$ cat src/rtl/pipe_hazard_if.sv
// pipe_hazard_if: hazard-controller bundle of pipeline status inputs and stall/flush controls
interface pipe_hazard_if #(
  parameter int REG_BITS = 4,
  parameter int CNT_BITS = 16
);
  logic [REG_BITS-1:0] id_src1;
  logic                id_src1_valid;
  logic [REG_BITS-1:0] id_src2;
  logic                id_src2_valid;
  logic [REG_BITS-1:0] ex_dest;
  logic                ex_mem_read_enable;
  logic                ex_writeback_enable;
  logic                branch_taken;
  logic                mem_read_enable;
  logic                mem_write_enable;
  logic                pc_enable;
  logic                if_id_enable;
  logic                if_id_flush;
  logic                id_ex_enable;
  logic                id_ex_flush;
  logic                ex_mem_enable;
  logic                mem_wb_flush;
  logic                mem_busy;
  logic [CNT_BITS-1:0] stall_count;
  modport master (
    output id_src1, id_src1_valid, id_src2, id_src2_valid, ex_dest,
           ex_mem_read_enable, ex_writeback_enable, branch_taken,
           mem_read_enable, mem_write_enable,
    input  pc_enable, if_id_enable, if_id_flush, id_ex_enable, id_ex_flush,
           ex_mem_enable, mem_wb_flush, mem_busy, stall_count
  );
  modport slave (
    input  id_src1, id_src1_valid, id_src2, id_src2_valid, ex_dest,
           ex_mem_read_enable, ex_writeback_enable, branch_taken,
           mem_read_enable, mem_write_enable,
    output pc_enable, if_id_enable, if_id_flush, id_ex_enable, id_ex_flush,
           ex_mem_enable, mem_wb_flush, mem_busy, stall_count
  );
endinterface

$ cat src/rtl/pipe_hazard_controller.sv
// pipe_hazard_controller: stall/flush sequencer for memory waits, taken branches and load-use hazards
module pipe_hazard_controller #(
  parameter int REG_BITS    = 4,
  parameter int MEM_LATENCY = 2,
  parameter int CNT_BITS    = 16
) (
  input logic         clk,
  input logic         rst,
  pipe_hazard_if.slave bus
);
  localparam int W    = (MEM_LATENCY > 1) ? $clog2(MEM_LATENCY) : 1;
  localparam int INIT = (MEM_LATENCY > 1) ? MEM_LATENCY - 2 : 0;
  typedef enum logic {RUN = 1'b0, MEM_WAIT = 1'b1} state_t;
  state_t              state_q, state_d;
  logic [W-1:0]        wcnt_q, wcnt_d;
  logic [CNT_BITS-1:0] cnt_q, cnt_d;
  logic                mem_access, freeze, hit, load_use;
  logic [REG_BITS-1:0] dst;
  // hazard decode, next state and control outputs; the release cycle of a wait never refreezes
  always_comb begin
    dst        = bus.ex_dest;
    mem_access = bus.mem_read_enable | bus.mem_write_enable;
    freeze     = (state_q == RUN && mem_access && MEM_LATENCY > 1) || (state_q == MEM_WAIT && wcnt_q != '0);
    hit        = bus.ex_mem_read_enable && bus.ex_writeback_enable &&
                 ((bus.id_src1_valid && bus.id_src1 == dst) || (bus.id_src2_valid && bus.id_src2 == dst));
    load_use   = !freeze && !bus.branch_taken && hit;
    state_d    = freeze ? MEM_WAIT : RUN;
    wcnt_d     = freeze ? (state_q == RUN ? W'(INIT) : wcnt_q - 1'b1) : '0;
    cnt_d      = ((freeze || load_use) && cnt_q != '1) ? cnt_q + 1'b1 : cnt_q;
    bus.pc_enable     = !rst && !freeze && !load_use;
    bus.if_id_enable  = !rst && !freeze && !load_use;
    bus.if_id_flush   = rst || (!freeze && bus.branch_taken);
    bus.id_ex_enable  = !rst && !freeze;
    bus.id_ex_flush   = rst || (!freeze && (bus.branch_taken || load_use));
    bus.ex_mem_enable = !rst && !freeze;
    bus.mem_wb_flush  = rst || freeze;
    bus.mem_busy      = !rst && freeze;
    bus.stall_count   = cnt_q;
  end
  // state, wait counter and saturating stall counter
  always_ff @(posedge clk) begin
    if (rst) begin
      state_q <= RUN;
      wcnt_q  <= '0;
      cnt_q   <= '0;
    end else begin
      state_q <= state_d;
      wcnt_q  <= wcnt_d;
      cnt_q   <= cnt_d;
    end
  end
endmodule
$ cat src/flat_wrapper.sv
// flat-port wrapper written by rule: the top's interface ports become plain ports
module pipe_hazard_controller_flat 
#(
  parameter int REG_BITS    = 4,
  parameter int MEM_LATENCY = 2,
  parameter int CNT_BITS    = 16
)
  (clk, rst, bus_id_src1, bus_id_src1_valid, bus_id_src2, bus_id_src2_valid, bus_ex_dest, bus_ex_mem_read_enable, bus_ex_writeback_enable, bus_branch_taken, bus_mem_read_enable, bus_mem_write_enable, bus_pc_enable, bus_if_id_enable, bus_if_id_flush, bus_id_ex_enable, bus_id_ex_flush, bus_ex_mem_enable, bus_mem_wb_flush, bus_mem_busy, bus_stall_count);
  pipe_hazard_if #(.REG_BITS(REG_BITS), .CNT_BITS(CNT_BITS)) bus_i ();
  input logic clk;
  input logic rst;
  input wire logic [$bits(bus_i.id_src1)-1:0] bus_id_src1;
  input wire logic [$bits(bus_i.id_src1_valid)-1:0] bus_id_src1_valid;
  input wire logic [$bits(bus_i.id_src2)-1:0] bus_id_src2;
  input wire logic [$bits(bus_i.id_src2_valid)-1:0] bus_id_src2_valid;
  input wire logic [$bits(bus_i.ex_dest)-1:0] bus_ex_dest;
  input wire logic [$bits(bus_i.ex_mem_read_enable)-1:0] bus_ex_mem_read_enable;
  input wire logic [$bits(bus_i.ex_writeback_enable)-1:0] bus_ex_writeback_enable;
  input wire logic [$bits(bus_i.branch_taken)-1:0] bus_branch_taken;
  input wire logic [$bits(bus_i.mem_read_enable)-1:0] bus_mem_read_enable;
  input wire logic [$bits(bus_i.mem_write_enable)-1:0] bus_mem_write_enable;
  output wire logic [$bits(bus_i.pc_enable)-1:0] bus_pc_enable;
  output wire logic [$bits(bus_i.if_id_enable)-1:0] bus_if_id_enable;
  output wire logic [$bits(bus_i.if_id_flush)-1:0] bus_if_id_flush;
  output wire logic [$bits(bus_i.id_ex_enable)-1:0] bus_id_ex_enable;
  output wire logic [$bits(bus_i.id_ex_flush)-1:0] bus_id_ex_flush;
  output wire logic [$bits(bus_i.ex_mem_enable)-1:0] bus_ex_mem_enable;
  output wire logic [$bits(bus_i.mem_wb_flush)-1:0] bus_mem_wb_flush;
  output wire logic [$bits(bus_i.mem_busy)-1:0] bus_mem_busy;
  output wire logic [$bits(bus_i.stall_count)-1:0] bus_stall_count;
  assign bus_i.id_src1 = bus_id_src1;
  assign bus_i.id_src1_valid = bus_id_src1_valid;
  assign bus_i.id_src2 = bus_id_src2;
  assign bus_i.id_src2_valid = bus_id_src2_valid;
  assign bus_i.ex_dest = bus_ex_dest;
  assign bus_i.ex_mem_read_enable = bus_ex_mem_read_enable;
  assign bus_i.ex_writeback_enable = bus_ex_writeback_enable;
  assign bus_i.branch_taken = bus_branch_taken;
  assign bus_i.mem_read_enable = bus_mem_read_enable;
  assign bus_i.mem_write_enable = bus_mem_write_enable;
  assign bus_pc_enable = bus_i.pc_enable;
  assign bus_if_id_enable = bus_i.if_id_enable;
  assign bus_if_id_flush = bus_i.if_id_flush;
  assign bus_id_ex_enable = bus_i.id_ex_enable;
  assign bus_id_ex_flush = bus_i.id_ex_flush;
  assign bus_ex_mem_enable = bus_i.ex_mem_enable;
  assign bus_mem_wb_flush = bus_i.mem_wb_flush;
  assign bus_mem_busy = bus_i.mem_busy;
  assign bus_stall_count = bus_i.stall_count;
  pipe_hazard_controller #(.REG_BITS(REG_BITS), .MEM_LATENCY(MEM_LATENCY), .CNT_BITS(CNT_BITS)) u_core (.clk(clk), .rst(rst), .bus(bus_i));
endmodule
$ cat config.mk
export PLATFORM = ihp-sg13g2
export DESIGN_NAME = pipe_hazard_controller_flat
export DESIGN_NICKNAME = d
export VERILOG_FILES = /design/src/rtl/pipe_hazard_if.sv /design/src/rtl/pipe_hazard_controller.sv /design/src/flat_wrapper.sv
export SDC_FILE = /design/constraint.sdc
export NUM_CORES = 1
export LEC_CHECK = 0
export ABC_AREA = 1
export BUFFER_PORTS_ARGS = -buffer_cell sg13g2_buf_1
export CAP_MARGIN = 20
export CELL_PAD_IN_SITES_DETAIL_PLACEMENT = 2
export CELL_PAD_IN_SITES_GLOBAL_PLACEMENT = 2
export CORE_MARGIN = 25
export CORE_UTILIZATION = 33
export CTS_CLUSTER_DIAMETER = 120
export CTS_CLUSTER_SIZE = 5
export DETAILED_ROUTE_END_ITERATION = 8
export GPL_TIMING_DRIVEN = 0
export PLACE_DENSITY_LB_ADDON = 0.1
export SLEW_MARGIN = 0
export SYNTH_ARGS = -nofsm -noshare
export SYNTH_HDL_FRONTEND = slang
export SYNTH_SLANG_ARGS = --single-unit
$ cat constraint.sdc
create_clock -name clk -period 4 [get_ports clk]
set_input_delay 0.4 -clock clk [delete_from_list [all_inputs] [get_ports clk]]
set_output_delay 0.4 -clock clk [all_outputs]
set_load 0.03 [all_outputs]
$ cat ihp-sg13g2_excerpts/config.mk
# From ihp-sg13g2/config.mk (excerpt)
# A value set with ?= is a default, which the design's own settings replace.
export DONT_USE_CELLS += \
sg13g2_lgcp_1 \
sg13g2_sighold \
sg13g2_slgcp_1 \
sg13g2_dfrbp_2
export IO_PLACER_V ?= Metal2
export IO_PLACER_H ?= Metal3
export MIN_ROUTING_LAYER    ?= Metal2
export MAX_ROUTING_LAYER    ?= Metal5
$ cat ihp-sg13g2_excerpts/tech.lef
# From ihp-sg13g2/lef/sg13g2_tech.lef (excerpt)
LAYER Metal1
  TYPE ROUTING ;
  DIRECTION HORIZONTAL ;
  PITCH 0.42 ;
  WIDTH 0.16 ;
END Metal1
LAYER Metal2
  TYPE ROUTING ;
  DIRECTION VERTICAL ;
  PITCH 0.48 ;
  WIDTH 0.20 ;
END Metal2
LAYER Metal3
  TYPE ROUTING ;
  DIRECTION HORIZONTAL ;
  PITCH 0.42 ;
  WIDTH 0.20 ;
END Metal3
LAYER Metal4
  TYPE ROUTING ;
  DIRECTION VERTICAL ;
  PITCH 0.48 ;
  WIDTH 0.20 ;
END Metal4
LAYER Metal5
  TYPE ROUTING ;
  DIRECTION HORIZONTAL ;
  PITCH 0.42 ;
  WIDTH 0.20 ;
END Metal5
# From ihp-sg13g2/lef/sg13g2_stdcell.lef (excerpt)
SITE CoreSite
  CLASS CORE ;
  SIZE 0.48 BY 3.78 ;
END CoreSite
$ cat ihp-sg13g2_excerpts/setRC.tcl
# From ihp-sg13g2/setRC.tcl (excerpt)
# Resistance in kohm and capacitance in pF, per um of wire. Final timing uses extracted values instead.
set_layer_rc -layer Metal2 -resistance 2.53519E-03 -capacitance 1.69121E-04
set_layer_rc -layer Metal3 -resistance 1.54329E-03 -capacitance 1.82832E-04
set_layer_rc -layer Metal4 -resistance 6.31424E-04 -capacitance 1.66454E-04
set_layer_rc -layer Metal5 -resistance 6.84051E-04 -capacitance 8.57431E-05
set_wire_rc -signal -resistance 2.07259E-03 -capacitance 1.73072E-04
set_wire_rc -clock -resistance 2.48603E-03 -capacitance 1.44812E-04
$ cat ihp-sg13g2_excerpts/cells.lib
/* Parts of the Liberty data used for synthesis and timing (excerpt, values as in the source).
   Cells: for some kinds of gate, the type with the most instances after synthesis of run 1. It also
   covers part of the worst setup path after synthesis of run 1. Some of that path's arcs have their
   delay table, in full. The other tables are samples, cut to their first index points. Everything
   else is left out. */
/* ihp-sg13g2/lib/sg13g2_stdcell_typ_1p20V_25C.lib */
library (sg13g2_stdcell_typ_1p20V_25C) {
  delay_model : table_lookup;
  capacitive_load_unit (1,pf);
  leakage_power_unit : "1pW";
  time_unit : "1ns";
  voltage_unit : "1V";
  nom_temperature : 25;
  nom_voltage : 1.2;
  operating_conditions (sg13g2_stdcell_typ_1p20V_25C) {
    process : 1;
    temperature : 25;
    voltage : 1.2;
  }
  power_lut_template (POWER_7x7ds1) {
    variable_1 : input_transition_time;
    variable_2 : total_output_net_capacitance;
  }
  lu_table_template (TIMING_DELAY_7x7ds1) {
    variable_1 : input_net_transition;
    variable_2 : total_output_net_capacitance;
  }
  power_lut_template (passive_POWER_7x1ds1) {
    variable_1 : input_transition_time;
  }
  cell (sg13g2_dfrbpq_1) {
    area : 48.9888;
    cell_leakage_power : 510.516;
    pin (Q) {
      direction : "output";
      function : "IQ";
    }
    pin (CLK) {
      direction : "input";
      capacitance : 0.00276968;
      internal_power () {
        rise_power (passive_POWER_7x1ds1) {
          index_1 ("0.0186, 0.0966");
          values ( \
            "0.0110468, 0.0106605" \
          );
        }
      }
    }
    pin (D) {
      direction : "input";
      capacitance : 0.00141962;
    }
    pin (RESET_B) {
      direction : "input";
      capacitance : 0.00508666;
    }
    ff (IQ,IQN) {
      clear : "RESET_B'";
      clocked_on : "CLK";
      next_state : "D";
    }
  }
  cell (sg13g2_inv_1) {
    area : 5.4432;
    cell_leakage_power : 63.0032;
    pin (Y) {
      direction : "output";
      function : "!(A)";
      timing () {
        related_pin : "A";
        timing_sense : negative_unate;
        timing_type : combinational;
        cell_fall (TIMING_DELAY_7x7ds1) {
          index_1 ("0.0186, 0.0966, 0.174, 0.3294, 0.6408, 1.263, 2.5074");
          index_2 ("0.001, 0.0234, 0.039, 0.0648, 0.108, 0.18, 0.3");
          values ( \
            "0.0198838, 0.0721482, 0.106608, 0.163526, 0.258838, 0.417664, 0.68239", \
            "0.0396842, 0.11785, 0.155482, 0.21366, 0.309006, 0.467732, 0.732414", \
            "0.0504068, 0.151895, 0.196172, 0.259858, 0.357974, 0.517016, 0.781368", \
            "0.0639681, 0.20284, 0.259958, 0.33725, 0.447722, 0.613551, 0.87889", \
            "0.0825663, 0.278092, 0.355484, 0.457674, 0.59548, 0.788178, 1.07181", \
            "0.10692, 0.382434, 0.493138, 0.633677, 0.820791, 1.06594, 1.40599", \
            "0.138582, 0.518518, 0.678865, 0.883179, 1.1421, 1.4823, 1.92415" \
          );
        }
      }
    }
    pin (A) {
      direction : "input";
      capacitance : 0.00286745;
    }
  }
  cell (sg13g2_nand3_1) {
    area : 9.072;
    cell_leakage_power : 87.1848;
    pin (Y) {
      direction : "output";
      function : "!(A*B*C)";
    }
    pin (A) {
      direction : "input";
      capacitance : 0.00287977;
    }
    pin (B) {
      direction : "input";
      capacitance : 0.00300949;
    }
    pin (C) {
      direction : "input";
      capacitance : 0.00297917;
    }
  }
  cell (sg13g2_nand4_1) {
    area : 10.8864;
    pin (Y) {
      direction : "output";
      function : "!(A*B*C*D)";
      timing () {
        related_pin : "A";
        timing_sense : negative_unate;
        timing_type : combinational;
        cell_rise (TIMING_DELAY_7x7ds1) {
          index_1 ("0.0186, 0.0966, 0.174, 0.3294, 0.6408, 1.263, 2.5074");
          index_2 ("0.001, 0.0234, 0.039, 0.0648, 0.108, 0.18, 0.3");
          values ( \
            "0.0272544, 0.0907524, 0.133989, 0.205571, 0.324984, 0.524647, 0.856507", \
            "0.0525253, 0.133998, 0.17854, 0.250373, 0.369852, 0.569288, 0.901467", \
            "0.0650716, 0.168484, 0.217994, 0.292364, 0.412489, 0.611684, 0.943915", \
            "0.0814472, 0.222153, 0.284059, 0.370227, 0.497999, 0.699821, 1.03207", \
            "0.0997191, 0.299722, 0.383367, 0.49595, 0.649433, 0.870393, 1.21101", \
            "0.115788, 0.398111, 0.518628, 0.67223, 0.877459, 1.15124, 1.53689", \
            "0.120122, 0.51377, 0.687656, 0.911749, 1.19725, 1.56992, 2.06166" \
          );
        }
      }
    }
    pin (A) {
      direction : "input";
      capacitance : 0.00287103;
    }
    pin (B) {
      direction : "input";
      capacitance : 0.00301034;
    }
    pin (C) {
      direction : "input";
      capacitance : 0.00302907;
    }
    pin (D) {
      direction : "input";
      capacitance : 0.00299934;
    }
  }
  cell (sg13g2_nor2_1) {
    area : 7.2576;
    cell_leakage_power : 82.9235;
    pin (Y) {
      direction : "output";
      function : "!(A+B)";
      timing () {
        related_pin : "B";
        timing_sense : negative_unate;
        timing_type : combinational;
        cell_fall (TIMING_DELAY_7x7ds1) {
          index_1 ("0.0186, 0.0966, 0.174, 0.3294, 0.6408, 1.263, 2.5074");
          index_2 ("0.001, 0.0234, 0.039, 0.0648, 0.108, 0.18, 0.3");
          values ( \
            "0.0219387, 0.0737406, 0.108211, 0.165142, 0.260506, 0.419373, 0.68405", \
            "0.0431965, 0.119781, 0.157191, 0.215366, 0.310773, 0.469518, 0.734276", \
            "0.0545436, 0.154157, 0.198188, 0.261703, 0.359724, 0.518755, 0.783124", \
            "0.0688692, 0.205559, 0.262306, 0.339533, 0.449556, 0.615191, 0.880689", \
            "0.0873237, 0.280785, 0.358076, 0.459941, 0.597672, 0.790102, 1.0737", \
            "0.10902, 0.384406, 0.495475, 0.63532, 0.822689, 1.06863, 1.40788", \
            "0.131103, 0.515321, 0.67762, 0.882984, 1.14255, 1.48329, 1.92656" \
          );
        }
      }
      internal_power () {
        related_pin : "B";
        rise_power (POWER_7x7ds1) {
          index_1 ("0.0186, 0.0966");
          index_2 ("0.001, 0.0234");
          values ( \
            "0.00214703, 0.00254861", \
            "0.00206685, 0.00230515" \
          );
        }
      }
    }
    pin (A) {
      direction : "input";
      capacitance : 0.00304068;
    }
    pin (B) {
      direction : "input";
      capacitance : 0.00291906;
    }
  }
}
After elaboration in Yosys (flattened, before gate mapping)
Cells that the tools add are included.
{"block": "totals", "input_bits": 21, "regBits": 18, "output_inout_bits": 24, "elab_cells": 38}
{"block": "classes", "addsub": 2, "reduce_logical": 26, "bitwise": 3, "muxes": 1, "eq_ne": 3}
{"operator": "adder 16 x 1 -> 16 bit (second input constant)", "count": 1}
{"operator": "inequality test 16 bit (second input constant)", "count": 1}
{"operator": "logical AND 1 bit", "count": 14}
{"operator": "== test 4 bit", "count": 2}
{"operator": "logical OR 1 bit", "count": 7}
{"operator": "logical NOT 1 bit", "count": 4}
{"operator": "OR reduction 3 bit", "count": 1}
{"operator": "inverter 1 bit", "count": 2}
{"operator": "2-to-1 mux 1 bit", "count": 1}
{"operator": "bitwise OR 1 bit", "count": 1}
{"operator": "subtractor 1 bit (second input constant)", "count": 1}

Longest topological paths before layout
Gate-level depths: netlist of run 1.
{"block": "logic_depth", "ltp_word": 9, "ltp_mapped": 11}

Worst setup path after synthesis of run 1
No wires, ideal clock.
{"block": "synth_timing", "path_type": "input port to output port", "from": "in bus_ex_dest[1]", "to": "out bus_pc_enable", "path_slack_ps": 2212, "arrival_time_ps": 1388, "t_required_ps": 3600, "path_stages": 9, "cell_sequence": "inv_1 -> o21ai_1 -> nor2_1 -> nand4_1 -> a21o_1 -> nand2_2 -> buf_2 -> nor2_1 -> buf_1"}
{"block": "synth_between", "elab_chain_len": 7}
{"element": "start: declaration", "line_no": "flat_wrapper.sv:16", "text": "input wire logic [$bits(bus_i.ex_dest)-1:0] bus_ex_dest;"}
{"element": "== test 4 bit", "line_no": "pipe_hazard_controller.sv:25", "text": "((bus.id_src1_valid && bus.id_src1 == dst) || (bus.id_src2_valid && bus.id_src2 == dst));"}
{"element": "logical AND 1 bit", "line_no": "pipe_hazard_controller.sv:25"}
{"element": "logical OR 1 bit (*)", "line_no": "pipe_hazard_controller.sv:25"}
{"element": "logical AND 1 bit (*)", "line_no": "pipe_hazard_controller.sv:24", "text": "hit = bus.ex_mem_read_enable && bus.ex_writeback_enable &&"}
{"element": "logical AND 1 bit (*)", "line_no": "pipe_hazard_controller.sv:26", "text": "load_use = !freeze && !bus.branch_taken && hit;"}
{"element": "logical NOT 1 bit (*)"}
{"element": "logical AND 1 bit (*)"}
{"element": "end: declaration", "line_no": "flat_wrapper.sv:22", "text": "output wire logic [$bits(bus_i.pc_enable)-1:0] bus_pc_enable;"}
Every way passes the cells marked *; elsewhere a longest branch is shown, timed or not.

Worst setup path after layout of run 1
{"block": "layout_timing", "from": "reg u_core.cnt_q[0] (netlist: u_core.bus.stall_count[0])", "to": "reg u_core.cnt_q[8] (netlist: u_core.bus.stall_count[8])"}
{"block": "layout_between", "elab_chain_len": 2}
{"element": "start: declaration", "line_no": "pipe_hazard_controller.sv:16", "text": "logic [CNT_BITS-1:0] cnt_q, cnt_d;"}
{"element": "start signal: assignment", "line_no": "pipe_hazard_controller.sv:49", "text": "cnt_q <= cnt_d;"}
{"element": "parallel branches: the longest is 2 deep, another holds adder 16 x 1 -> 16 bit"}
Several ways; the timed one is not identified.
A chain may end at the register's enable or synchronous reset.

The excerpt's cells in the synthesized netlist of run 1
{"cell": "nor2_1", "count": 27, "area_um2": 196.0}
{"cell": "nand3_1", "count": 21, "area_um2": 190.5}
{"cell": "dfrbpq_1", "count": 18, "area_um2": 881.8}
{"cell": "inv_1", "count": 17, "area_um2": 92.5}
{"cell": "nand4_1", "count": 5, "area_um2": 54.4}
{"cell": "other types (18)", "count": 69, "area_um2": 714.8}
{"cell": "all cells", "count": 157, "area_um2": 2130.1}

Worst setup path after synthesis of run 1, arc by arc
No wires, ideal clock.
{"block": "synth_path_start", "path_type": "input port to output port", "port_arrival_ns": 0.4000}
{"cell": "inv_1", "arc": "A -> Y", "edge_in_out": "rise -> fall", "input_transition_ns": 0.0000, "load_pF": 0.0120, "arc_delay_ns": 0.0377, "t_out_ns": 0.4377}
{"cell": "o21ai_1", "arc": "A2 -> Y", "edge_in_out": "fall -> rise", "input_transition_ns": 0.0387, "load_pF": 0.0030, "arc_delay_ns": 0.0802, "t_out_ns": 0.5180}
{"cell": "nor2_1", "arc": "B -> Y", "edge_in_out": "rise -> fall", "input_transition_ns": 0.0692, "load_pF": 0.0028, "arc_delay_ns": 0.0413, "t_out_ns": 0.5593}
{"cell": "nand4_1", "arc": "A -> Y", "edge_in_out": "fall -> rise", "input_transition_ns": 0.0267, "load_pF": 0.0028, "arc_delay_ns": 0.0353, "t_out_ns": 0.5946}
{"cell": "a21o_1", "arc": "A2 -> X", "edge_in_out": "rise -> rise", "input_transition_ns": 0.0400, "load_pF": 0.0088, "arc_delay_ns": 0.1185, "t_out_ns": 0.7131}
{"cell": "nand2_2", "arc": "A -> Y", "edge_in_out": "rise -> fall", "input_transition_ns": 0.0509, "load_pF": 0.0254, "arc_delay_ns": 0.0946, "t_out_ns": 0.8077}
{"cell": "buf_2", "arc": "A -> X", "edge_in_out": "fall -> fall", "input_transition_ns": 0.0903, "load_pF": 0.0289, "arc_delay_ns": 0.1327, "t_out_ns": 0.9404}
{"cell": "nor2_1", "arc": "B -> Y", "edge_in_out": "fall -> rise", "input_transition_ns": 0.0575, "load_pF": 0.0323, "arc_delay_ns": 0.2369, "t_out_ns": 1.1773}
{"cell": "buf_1", "arc": "A -> X", "edge_in_out": "rise -> rise", "input_transition_ns": 0.2793, "load_pF": 0.0300, "arc_delay_ns": 0.2108, "t_out_ns": 1.3881}
{"block": "synth_capture", "arrival_time_ns": 1.3881, "t_required_ns": 3.6000, "path_slack_ns": 2.2119}

==> flow_summary.yaml, run 1 <==
layout:
  fin_cells: 229
  antennaDiodeCount: 0
  multi_input_area_sq_um: 1090
  fill_cells: 446
  area_delta_synth_final_pct: 26.1
  drive_gt1_share_pct: 6.55
  design_area_sq_um: 2690
  regArea_sq_um: 882
  layout_commonest_cell: "buf_1"
  final_cell_mix: "51 x buf_1, 27 x nor2_1, 21 x nand3_1"
  final_nets: 250
placement:
  place_congestion: 0.484
  dp_hpwl_microns: 4880
  dp.cells: 222
  place_area_sq_um: 2600
  port_buffers: 43
  pre_cts_ws_ns: 1.76
worst_setup_path:
  slowest_stage: "dfrbpq_1"
  r2r-start: "u_core.bus.stall_count[0]$_SDFFE_PP0P_"
  path_max_fanout: 8
  ff2ff_setup_slack_ns: 1.74
  max_stage_delay_ns: 0.27
  cpMostUsedCell: "nor3_2"
  critical_path_required_ns: 4.07
  worstPathArrival_ns: 2.33
  worst_r2r_endpoint: "u_core.bus.stall_count[8]$_SDFFE_PP0P_"
  path_class: "reg -> reg"
  worstSetupStartpointType: "flip-flop"
  worst-path-buf-inv: 2
  rr_worst_depth: 12
  crit_path_end_kind: "flip-flop"
  path_delay_family: "simple AND/OR/NAND/NOR gates"
  crit_chain: "nand2_2 -> nor3_2 -> nand4_1 -> nor3_2 -> nand4_1 -> nor3_2 -> nand3_1 -> buf_4 -> buf_1 -> nand3_1 -> nand2_1 -> nor2_1"
detailed_routing:
  vias: 1179
  antenna_left: 0
  routed_wl_microns: 5720
  vias_per_cell: 5.15
  dr.pass1.iters: 3
  drc: 0
  drt-initial-drc-count: 47
  wl_per_cell_microns: 25.0
timing:
  worstMarginPinSlew_ns: 0.227
  fin_crit_sh_pct: 56.4
  setup_viol: 0
  relSlewSlack_pct: 90.9
  rsz0062_at_grt: "no"
  fmax_mhz: 443
  drv_fanout: 0
  finalHoldViolCount: 0
  slew_viol_final: 0
  clock_skew_ns: 0.00566
  period_needed_ns: 2.26
  setup_ws_ns: 1.74
  fin_tns_setup_ns: 0
min_path:
  min_path_type: "reg -> reg"
  hold_path_startpoint: "u_core.bus.stall_count[7]$_SDFFE_PP0P_"
  hold_depth: 2
  min_to: "u_core.bus.stall_count[7]$_SDFFE_PP0P_"
yosys:
  synth.distinct_cells: 23
  yosysWarnings: 1
  ys_ff_latch: 18
  synth_seq_area_share_pct: 41.4
  synth_top_area_share_pct: 41.4
  synth_area_sq_um: 2130
  syn_inst: 157
  yosys.area.top_type: "dfrbpq_1"
  avgSynthCellArea_sq_um: 13.6
  synth_area_leaders: "dfrbpq_1 41%, xnor2_1 9.5%, nor2_1 9.2%"
clock_tree:
  cts-root-buf: "buf_4"
  postCtsSetupBuffers: 0
  cts_buffer_depth: 2
  cts_hold_repair.buffers: 0
  cts_tree: "built"
  numClockSinks: 18
  clk_pin_slew_ns: 0.04
  cts_resized: 0
  cts-buffers-inserted: 5
  h-tree-depth: 2
  clock_latency_ns: 0.19
global_routing:
  gr-total-overflow: 0
  first_global_vias: 1279
  grt_max_degree: 9
  antenna_found_initial: 0
  grt_usage_pct: 4.65
  grt_pass1_wl_microns: 8880
floorplanning:
  die_w_microns: 130
  core_area_sq_um: 6020
  initial_core_util_pct: 35.4
  die_y_microns: 130
  num_rows: 20
  tap_cells: 0
  ios: 45
  fp.dieArea_sq_um: 17000
pwr:
  p_seq_share_pct: 61.1
  clockPowerShare_pct: 21.4
  power.leakage_nw: 206
  p_switching_w: 0.000104
  ir_drop_mv: 1.39
  power_density_nw_per_um2: 162
  sw_frac_of_total_pct: 23.9
  total_power_w: 0.000434
  p_comb_share_pct: 17.5
  cellInternalPower_w: 0.000330
status:
  outcome: "finished clean"
run:
  drv_cap: 0
-- registers in the layout, summed over array words and instances (netlist names) --
name                    count
u_core.wcnt_q               1
u_core.bus.stall_count     16
u_core.state_q              1
-- synthesized netlist by cell type --
| cell | count |
|---|---|
| o21ai_1 | 4 |
| buf_4 | 1 |
| nor2b_1 | 2 |
| buf_1 | 3 |
| buf_2 | 2 |
| inv_1 | 17 |
| xor2_1 | 1 |
| tielo | 1 |
| tiehi | 1 |
| a22oi_1 | 1 |
| nor2_1 | 27 |
| nand2_2 | 4 |
| or3_1 | 1 |
| nor3_2 | 3 |
| dfrbpq_1 | 18 |
| nand3_1 | 21 |
| a21o_1 | 1 |
| xnor2_1 | 14 |
| a21oi_1 | 7 |
| nand2_1 | 18 |
| nand2b_1 | 4 |
| a221oi_1 | 1 |
| nand4_1 | 5 |
-- worst max path at each step --
stage / endpoint / start / cells after the start / slack (ns)
after floorplan: bus_pc_enable / bus_ex_dest[1] / 9 / 2.21
after global placement: u_core.bus.stall_count[0]$_SDFFE_PP0P_ / u_core.bus.stall_count[0]$_SDFFE_PP0P_ / 11 / 2.01
after detailed placement: u_core.bus.stall_count[8]$_SDFFE_PP0P_ / u_core.bus.stall_count[0]$_SDFFE_PP0P_ / 12 / 1.76
after CTS: u_core.bus.stall_count[8]$_SDFFE_PP0P_ / u_core.bus.stall_count[0]$_SDFFE_PP0P_ / 12 / 1.71
after global routing: u_core.bus.stall_count[8]$_SDFFE_PP0P_ / u_core.bus.stall_count[0]$_SDFFE_PP0P_ / 12 / 1.51
final: u_core.bus.stall_count[8]$_SDFFE_PP0P_ / u_core.bus.stall_count[0]$_SDFFE_PP0P_ / 12 / 1.74
-- routing by layer --
metal / vias to the layer above / track usage [%] / wire length, microns
Metal3: 0 / 6.63 / 2180
Metal2: 535 / 12.7 / 3540
Metal4: 0 / 0 / 0
Metal5: - / 0 / 0
Metal1: 644 / - / -
-- metrics by stage --
step           hold WS [ns]  utilization [%]
2_1_floorplan         0.374                -
3_3_place_gp          0.307             42.6
3_5_place_dp          0.316             43.2
4_1_cts               0.331             44.6
5_1_grt               0.360             44.6
6_report              0.327             44.6
-- cell type report --
cell class              instances  share of cell area [%]
plain buffers                   6                    2.03
clock buffers                   5                    2.70
clock inverters                 2                   0.405
inverters                      17                    3.45
multi-input cells             114                    40.5
flip-flops and latches         18                    32.8
tie cells                      19                    5.14
repair buffers                 48                    13.0
-- power groups by stage --
stage	clock network (W)	logic, W	registers (W)
2_1_floorplan	0	0.0000412	0.000277
3_3_place_gp	0	0.0000729	0.000268
3_5_place_dp	0	0.0000776	0.000268
4_1_cts	0.0000967	0.0000779	0.000266
5_1_grt	0.000105	0.0000857	0.000267
6_report	0.0000928	0.0000761	0.000265
-- worst min-delay path, stage by stage, from the launching register on --
cell and delay, ns:
dfrbpq_1 0.19, nor2_1 0.07, nor2_1 0.04
-- cell families (layout without fill, tap and decap cells) --
logic type / count (synthesis) / in the layout / share of synthesized area (%)
xor gates and xnor gates: 15 / 15 / 10.2
DFF: 18 / 18 / 41.4
AOI/OAI and AO/OA: 14 / 14 / 6.47
and+or+nand+nor: 85 / 85 / 34.3
buffers and inverters: 23 / 78 / 6.90
other: 2 / 19 / 0.681
Note: power is estimated with default switching activity, not from simulation.
==> inputs of run 2 (changes only) <==
--- a/config.mk
+++ b/config.mk
@@ -5,13 +5,14 @@
 export SDC_FILE = /design/constraint.sdc
 export NUM_CORES = 1
 export LEC_CHECK = 0
-export ABC_AREA = 1
+export ABC_AREA = 0
 export BUFFER_PORTS_ARGS = -buffer_cell sg13g2_buf_1
 export CAP_MARGIN = 20
 export CELL_PAD_IN_SITES_DETAIL_PLACEMENT = 2
 export CELL_PAD_IN_SITES_GLOBAL_PLACEMENT = 2
+export CORE_ASPECT_RATIO = 0.5
 export CORE_MARGIN = 25
-export CORE_UTILIZATION = 33
+export CORE_UTILIZATION = 29
 export CTS_CLUSTER_DIAMETER = 120
 export CTS_CLUSTER_SIZE = 5
 export DETAILED_ROUTE_END_ITERATION = 8
==> constraint.sdc (replaced) <==
create_clock -name clk -period 1.85 [get_ports clk]
set_input_delay 0.185 -clock clk [delete_from_list [all_inputs] [get_ports clk]]
set_output_delay 0.185 -clock clk [all_outputs]
set_load 0.03 [all_outputs]
==> flow_summary.yaml, run 2 <==
layout:
  antennaDiodeCount: 0
  final_nets: 233
  largest_register_ffs: 16
  drive_gt1_share_pct: 9.43
  area_delta_synth_final_pct: 24.8
  layout_commonest_cell: "buf_1"
  fin_cells: 212
  final_cell_mix: "50 x buf_1, 18 x dfrbpq_1, 18 x tiehi"
clock_tree:
  postCtsSetupBuffers: 0
  cts_resized: 0
  cts_buffer_depth: 2
  numClockSinks: 18
  clock_latency_ns: 0.19
  cts_tree: "built"
  cts-buffers-inserted: 5
  h-tree-depth: 2
  cts-root-buf: "buf_4"
  cts_hold_repair.buffers: 0
  clk_pin_slew_ns: 0.04
yosys:
  synth_flop_cell: "dfrbpq_1"
  syn_inst: 140
  ys_ff_latch: 18
  synthTopCellsByCount: "18 x dfrbpq_1, 14 x o21ai_1, 11 x nor2_1"
  yosysWarnings: 1
  synth_top_area_share_pct: 39.4
  avgSynthCellArea_sq_um: 16.0
  synth_area_leaders: "dfrbpq_1 39%, mux2_1 5.7%, o21ai_1 5.7%"
  synth_area_sq_um: 2240
  synth_most_common_cell: "dfrbpq_1"
  synth_seq_area_share_pct: 39.4
  synth.distinct_cells: 34
  yosys.area.top_type: "dfrbpq_1"
detailed_routing:
  antenna_left: 0
  drc: 0
  dr.pass1.iters: 4
  routed_wl_microns: 5630
  drt-initial-drc-count: 40
  vias: 1119
  vias_per_cell: 5.28
  wl_per_cell_microns: 26.5
global_routing:
  antenna_found_initial: 0
  grt_max_degree: 9
  first_global_vias: 1226
  grt_usage_pct: 4.09
  gr-total-overflow: 0
  grt_pass1_wl_microns: 8810
timing:
  period_needed_ns: 1.32
  setup_ws_ns: 0.529
  clock_skew_ns: 0.00449
  fmax_mhz: 757
  fin_crit_sh_pct: 71.4
  fin_tns_setup_ns: 0
  slew_viol_final: 0
  drv_fanout: 0
  finalHoldViolCount: 0
  worstMarginPinSlew_ns: 0.226
  setup_viol: 0
  relSlewSlack_pct: 91.0
  rsz0062_at_grt: "no"
floorplanning:
  initial_core_util_pct: 29.9
  tap_cells: 0
  die_w_microns: 174
  num_rows: 16
  die_y_microns: 112
  fp.dieArea_sq_um: 19500
  ios: 45
  core_area_sq_um: 7490
worst_setup_path:
  path_class: "in -> reg"
  crit_chain: "buf_1 -> nand3b_1 -> nor4_2 -> a221oi_1 -> buf_4 -> buf_16 -> buf_1 -> nor3_2 -> mux2_1"
  worstSetupStartpointType: "input pin"
  slowest_stage: "nor4_2"
  path_delay_family: "simple AND/OR/NAND/NOR gates"
  critical_path_required_ns: 1.92
  path_max_fanout: 8
  worst-path-buf-inv: 4
  crit_path_end_kind: "flip-flop"
  cpMostUsedCell: "buf_1"
  max_stage_delay_ns: 0.20
  worstPathArrival_ns: 1.40
placement:
  port_buffers: 44
  pre_cts_ws_ns: 0.308
  place_congestion: 0.585
  dp_hpwl_microns: 4680
  dp.cells: 205
run:
  drv_cap: 0
min_path:
  min_path_type: "in -> reg"
pwr:
  ir_drop_mv: 3.08
  power.leakage_nw: 294
  total_power_w: 0.000850
  power_density_nw_per_um2: 304
status:
  outcome: "finished clean"
## run 2: changes by cell type in the layout (fill, tap and decap cells not counted), sizes merged, moves of 10 or more
cell,delta
xnor2,-13
nand2,-18
o21ai,+10
nor2,-15
nand3,-18
## run 2: layer usage
metal | part of all wire, % | vias to the layer above | track usage (%) | routed length, microns
Metal2 | 47 | 499 | 9.39 | 2670
Metal3 | 52 | 4 | 7.24 | 2940
Metal4 | 0.30 | 0 | 0 | 17
Metal1 | - | 616 | - | -
Metal5 | 0 | - | 0 | 0
## run 2: worst reg2reg max path, delay by kind of cell, from the launching register on
| kind | cells | stage delay (ns) |
|---|---|---|
| flip-flops | 1 | 0.19 |
| AO/OA/AOI/OAI | 2 | 0.28 |
| AND/OR/NAND/NOR | 2 | 0.17 |
| buffers and inverters | 3 | 0.38 |
| multiplexers | 1 | 0.17 |
## run 2: cell type report
| class | instances | area, sq um |
|---|---|---|
| Fill cell | 543 | 4690 |
| Sequential cell | 18 | 882 |
| Tie cell | 19 | 138 |
| Clock inverter | 2 | 10.9 |
| Clock buffer | 5 | 72.6 |
| Inverter | 10 | 54.4 |
| Multi-Input combinational cell | 101 | 1140 |
| Buffer | 9 | 151 |
| Timing Repair Buffer | 48 | 348 |
## run 2: kinds of logic (layout without fill, tap and decap cells)
kind of cell	count (synthesis)	count (layout)	synth area share, %
buf+inv	19	74	9.15
mux	7	7	5.67
xor+xnor	8	8	5.18
flops	18	18	39.4
compound gates	24	24	10.0
other cells	2	19	0.648
simple gates	62	62	30.0
## run 2: per-stage QoR
step,util [%],instance area [sq um],hold slack [ns]
after floorplan,-,2360,0.332
after global placement,35.8,2680,0.320
after detailed placement,36.2,2710,0.318
after CTS,37.3,2800,0.295
after global routing,37.3,2800,0.319
final,37.3,2800,0.289
## run 2: worst paths after layout
| kind | endpoint | slack, ns | cells past startpoint | start |
|---|---|---|---|---|
| worst max-delay path | u_core.bus.stall_count[13]$_SDFFE_PP0P_ | 0.53 | 9 | bus_branch_taken |
| worst min register to register | u_core.bus.stall_count[15]$_SDFFE_PP0P_ | 0.33 | 2 | u_core.bus.stall_count[15]$_SDFFE_PP0P_ |
| worst max register to register | u_core.bus.stall_count[13]$_SDFFE_PP0P_ | 0.55 | 8 | u_core.state_q$_SDFF_PP0_ |
| worst min-delay path | u_core.bus.stall_count[3]$_SDFFE_PP0P_ | 0.29 | 3 | rst |
## run 2: where the power goes
part / total, W / internal, W / switching (W)
logic: 0.000109 / 0.0000439 / 0.0000653
registers: 0.000539 / 0.000534 / 0.00000514
clock network: 0.000202 / 0.000103 / 0.0000989
total: 0.000850 / 0.000680 / 0.000169
==> inputs of run 3 (changes only) <==
--- a/config.mk
+++ b/config.mk
@@ -10,9 +10,8 @@
 export CAP_MARGIN = 20
 export CELL_PAD_IN_SITES_DETAIL_PLACEMENT = 2
 export CELL_PAD_IN_SITES_GLOBAL_PLACEMENT = 2
-export CORE_ASPECT_RATIO = 0.5
 export CORE_MARGIN = 25
-export CORE_UTILIZATION = 29
+export CORE_UTILIZATION = 32
 export CTS_CLUSTER_DIAMETER = 120
 export CTS_CLUSTER_SIZE = 5
 export DETAILED_ROUTE_END_ITERATION = 8
==> constraint.sdc (replaced) <==
create_clock -name clk -period 1.4 [get_ports clk]
set_input_delay 0.14 -clock clk [delete_from_list [all_inputs] [get_ports clk]]
set_output_delay 0.14 -clock clk [all_outputs]
set_load 0.03 [all_outputs]
==> flow_summary.yaml, run 3 (synthesis gave the netlist of run 2 again) <==
status:
  outcome: "finished clean"
timing:
  worstMarginPinSlew_ns: 0.200
  clock_skew_ns: 0.00712
  finalHoldViolCount: 0
  worst_hold_slack_ns: 0.259
  slew_viol_final: 0
  fmax_mhz: 752
  period_needed_ns: 1.33
  setup_viol: 0
  drv_fanout: 0
  relSlewSlack_pct: 92.0
  fin_crit_sh_pct: 95.0
pwr:
  power_density_nw_per_um2: 399
  cellInternalPower_w: 0.000903
  sw_frac_of_total_pct: 19.9
  p_seq_share_pct: 63.4
  p_comb_share_pct: 13.4
  clockPowerShare_pct: 23.2
  power.leakage_nw: 238
  ir_drop_mv: 2.52
  p_switching_w: 0.000224
detailed_routing:
  drc: 0
  dr.pass1.iters: 4
  vias: 1160
  wl_per_cell_microns: 27.9
  routed_wl_microns: 5950
  vias_per_cell: 5.45
  drt-initial-drc-count: 50
  antenna_left: 0
global_routing:
  gr-total-overflow: 0
  antenna_found_initial: 0
  first_global_vias: 1270
  grt_pass1_wl_microns: 9160
  grt_max_degree: 9
  grt_usage_pct: 4.67
worst_setup_path:
  worst_r2r_endpoint: "u_core.bus.stall_count[13]$_SDFFE_PP0P_"
  ff2ff_setup_slack_ns: 0.07
  rr_worst_depth: 6
  path_class: "reg -> reg"
  worstPathArrival_ns: 1.40
  startpoint: "u_core.bus.stall_count[7]$_SDFFE_PP0P_"
  r2r-start: "u_core.bus.stall_count[7]$_SDFFE_PP0P_"
  critical_path_required_ns: 1.47
  path_max_fanout: 8
  worstSetupStartpointType: "flip-flop"
  crit_path_end_kind: "flip-flop"
layout:
  area_delta_synth_final_pct: 26.0
  layout_commonest_cell: "buf_1"
  drive_gt1_share_pct: 13.1
  largest_register_ffs: 16
  antennaDiodeCount: 0
  fin_cells: 213
  design_area_sq_um: 2820
  final_nets: 234
  final_cell_mix: "49 x buf_1, 18 x tiehi, 15 x dfrbpq_1"
  fill_cells: 472
floorplanning:
  fp.dieArea_sq_um: 17900
  initial_core_util_pct: 34.0
  ios: 45
  num_rows: 21
  die_w_microns: 134
  core_area_sq_um: 6590
  die_y_microns: 134
  tap_cells: 0
clock_tree:
  cts_buffer_depth: 2
  h-tree-depth: 2
  cts_tree: "built"
  clock_latency_ns: 0.19
  cts-root-buf: "buf_4"
  numClockSinks: 18
  clk_pin_slew_ns: 0.05
  cts-buffers-inserted: 5
  cts_hold_repair.buffers: 0
placement:
  dp.cells: 205
  place_area_sq_um: 2720
  port_buffers: 44
  dp_hpwl_microns: 4900
  place_congestion: 0.542
min_path:
  min_to: "u_core.bus.stall_count[3]$_SDFFE_PP0P_"
  hold_depth: 3
  hold_path_startpoint: "rst"
  min_path_type: "in -> reg"
run:
  drv_cap: 0
## run 3: critical path: stages, from the launching register on
cell      delay [ns]
dfrbpq_1        0.25
and4_1          0.20
nand4_1         0.18
buf_4           0.15
nand2b_2        0.16
nor3_2          0.10
mux2_1          0.17
## run 3: layout make-up
| cell class | instances | area [sq um] | area share, % |
|---|---|---|---|
| buffer | 9 | 151 | 5.33 |
| sequential | 18 | 887 | 31.4 |
| timing repair buffer | 49 | 359 | 12.7 |
| clock buffer | 5 | 72.6 | 2.57 |
| inverter | 10 | 54.4 | 1.93 |
| tie | 19 | 138 | 4.88 |
| clock inverter | 2 | 10.9 | 0.386 |
| multi-input combinational | 101 | 1150 | 40.7 |
## run 3: metal layers
metal	routed length (microns)	GRT usage, %
Metal2	3520	12.4
Metal3	2350	6.90
Metal4	72	0
Metal5	0	0
## run 3: power groups by stage
stage / logic (W) / clock network, W / registers (W)
2_1_floorplan: 0.0000912 / 0 / 0.000725
3_3_place_gp: 0.000140 / 0 / 0.000720
3_5_place_dp: 0.000149 / 0 / 0.000721
4_1_cts: 0.000150 / 0.000271 / 0.000712
5_1_grt: 0.000166 / 0.000294 / 0.000715
6_report: 0.000150 / 0.000262 / 0.000714
## run 3: worst max-delay path by stage
stage          slack, ns  cells after the start                                 endpoint
2_1_floorplan       0.09                      6                            bus_pc_enable
3_3_place_gp        0.13                      8   u_core.bus.stall_count[5]$_SDFFE_PP0P_
3_5_place_dp       -0.06                      9  u_core.bus.stall_count[13]$_SDFFE_PP0P_
4_1_cts             0.04                      6  u_core.bus.stall_count[13]$_SDFFE_PP0P_
5_1_grt           -0.003                      6  u_core.bus.stall_count[12]$_SDFFE_PP0P_
6_report            0.07                      6  u_core.bus.stall_count[13]$_SDFFE_PP0P_
## run 3: through the flow
step           utilization, %  setup TNS (ns)  setup slack (ns)  total power, W
4_1_cts                  42.5               0            0.0380         0.00113
3_3_place_gp             40.8               0             0.129        0.000860
5_1_grt                  42.8        -0.00438          -0.00278         0.00117
6_report                 42.8               0            0.0701         0.00113
3_5_place_dp             41.2          -0.292           -0.0641        0.000870
2_1_floorplan               -               0            0.0908        0.000816
## run 3: timing repair
item | CTS | global route
setup endpoints to repair | 0 | 15
gates resized for setup | 0 | 7
setup buffers | 0 | 1
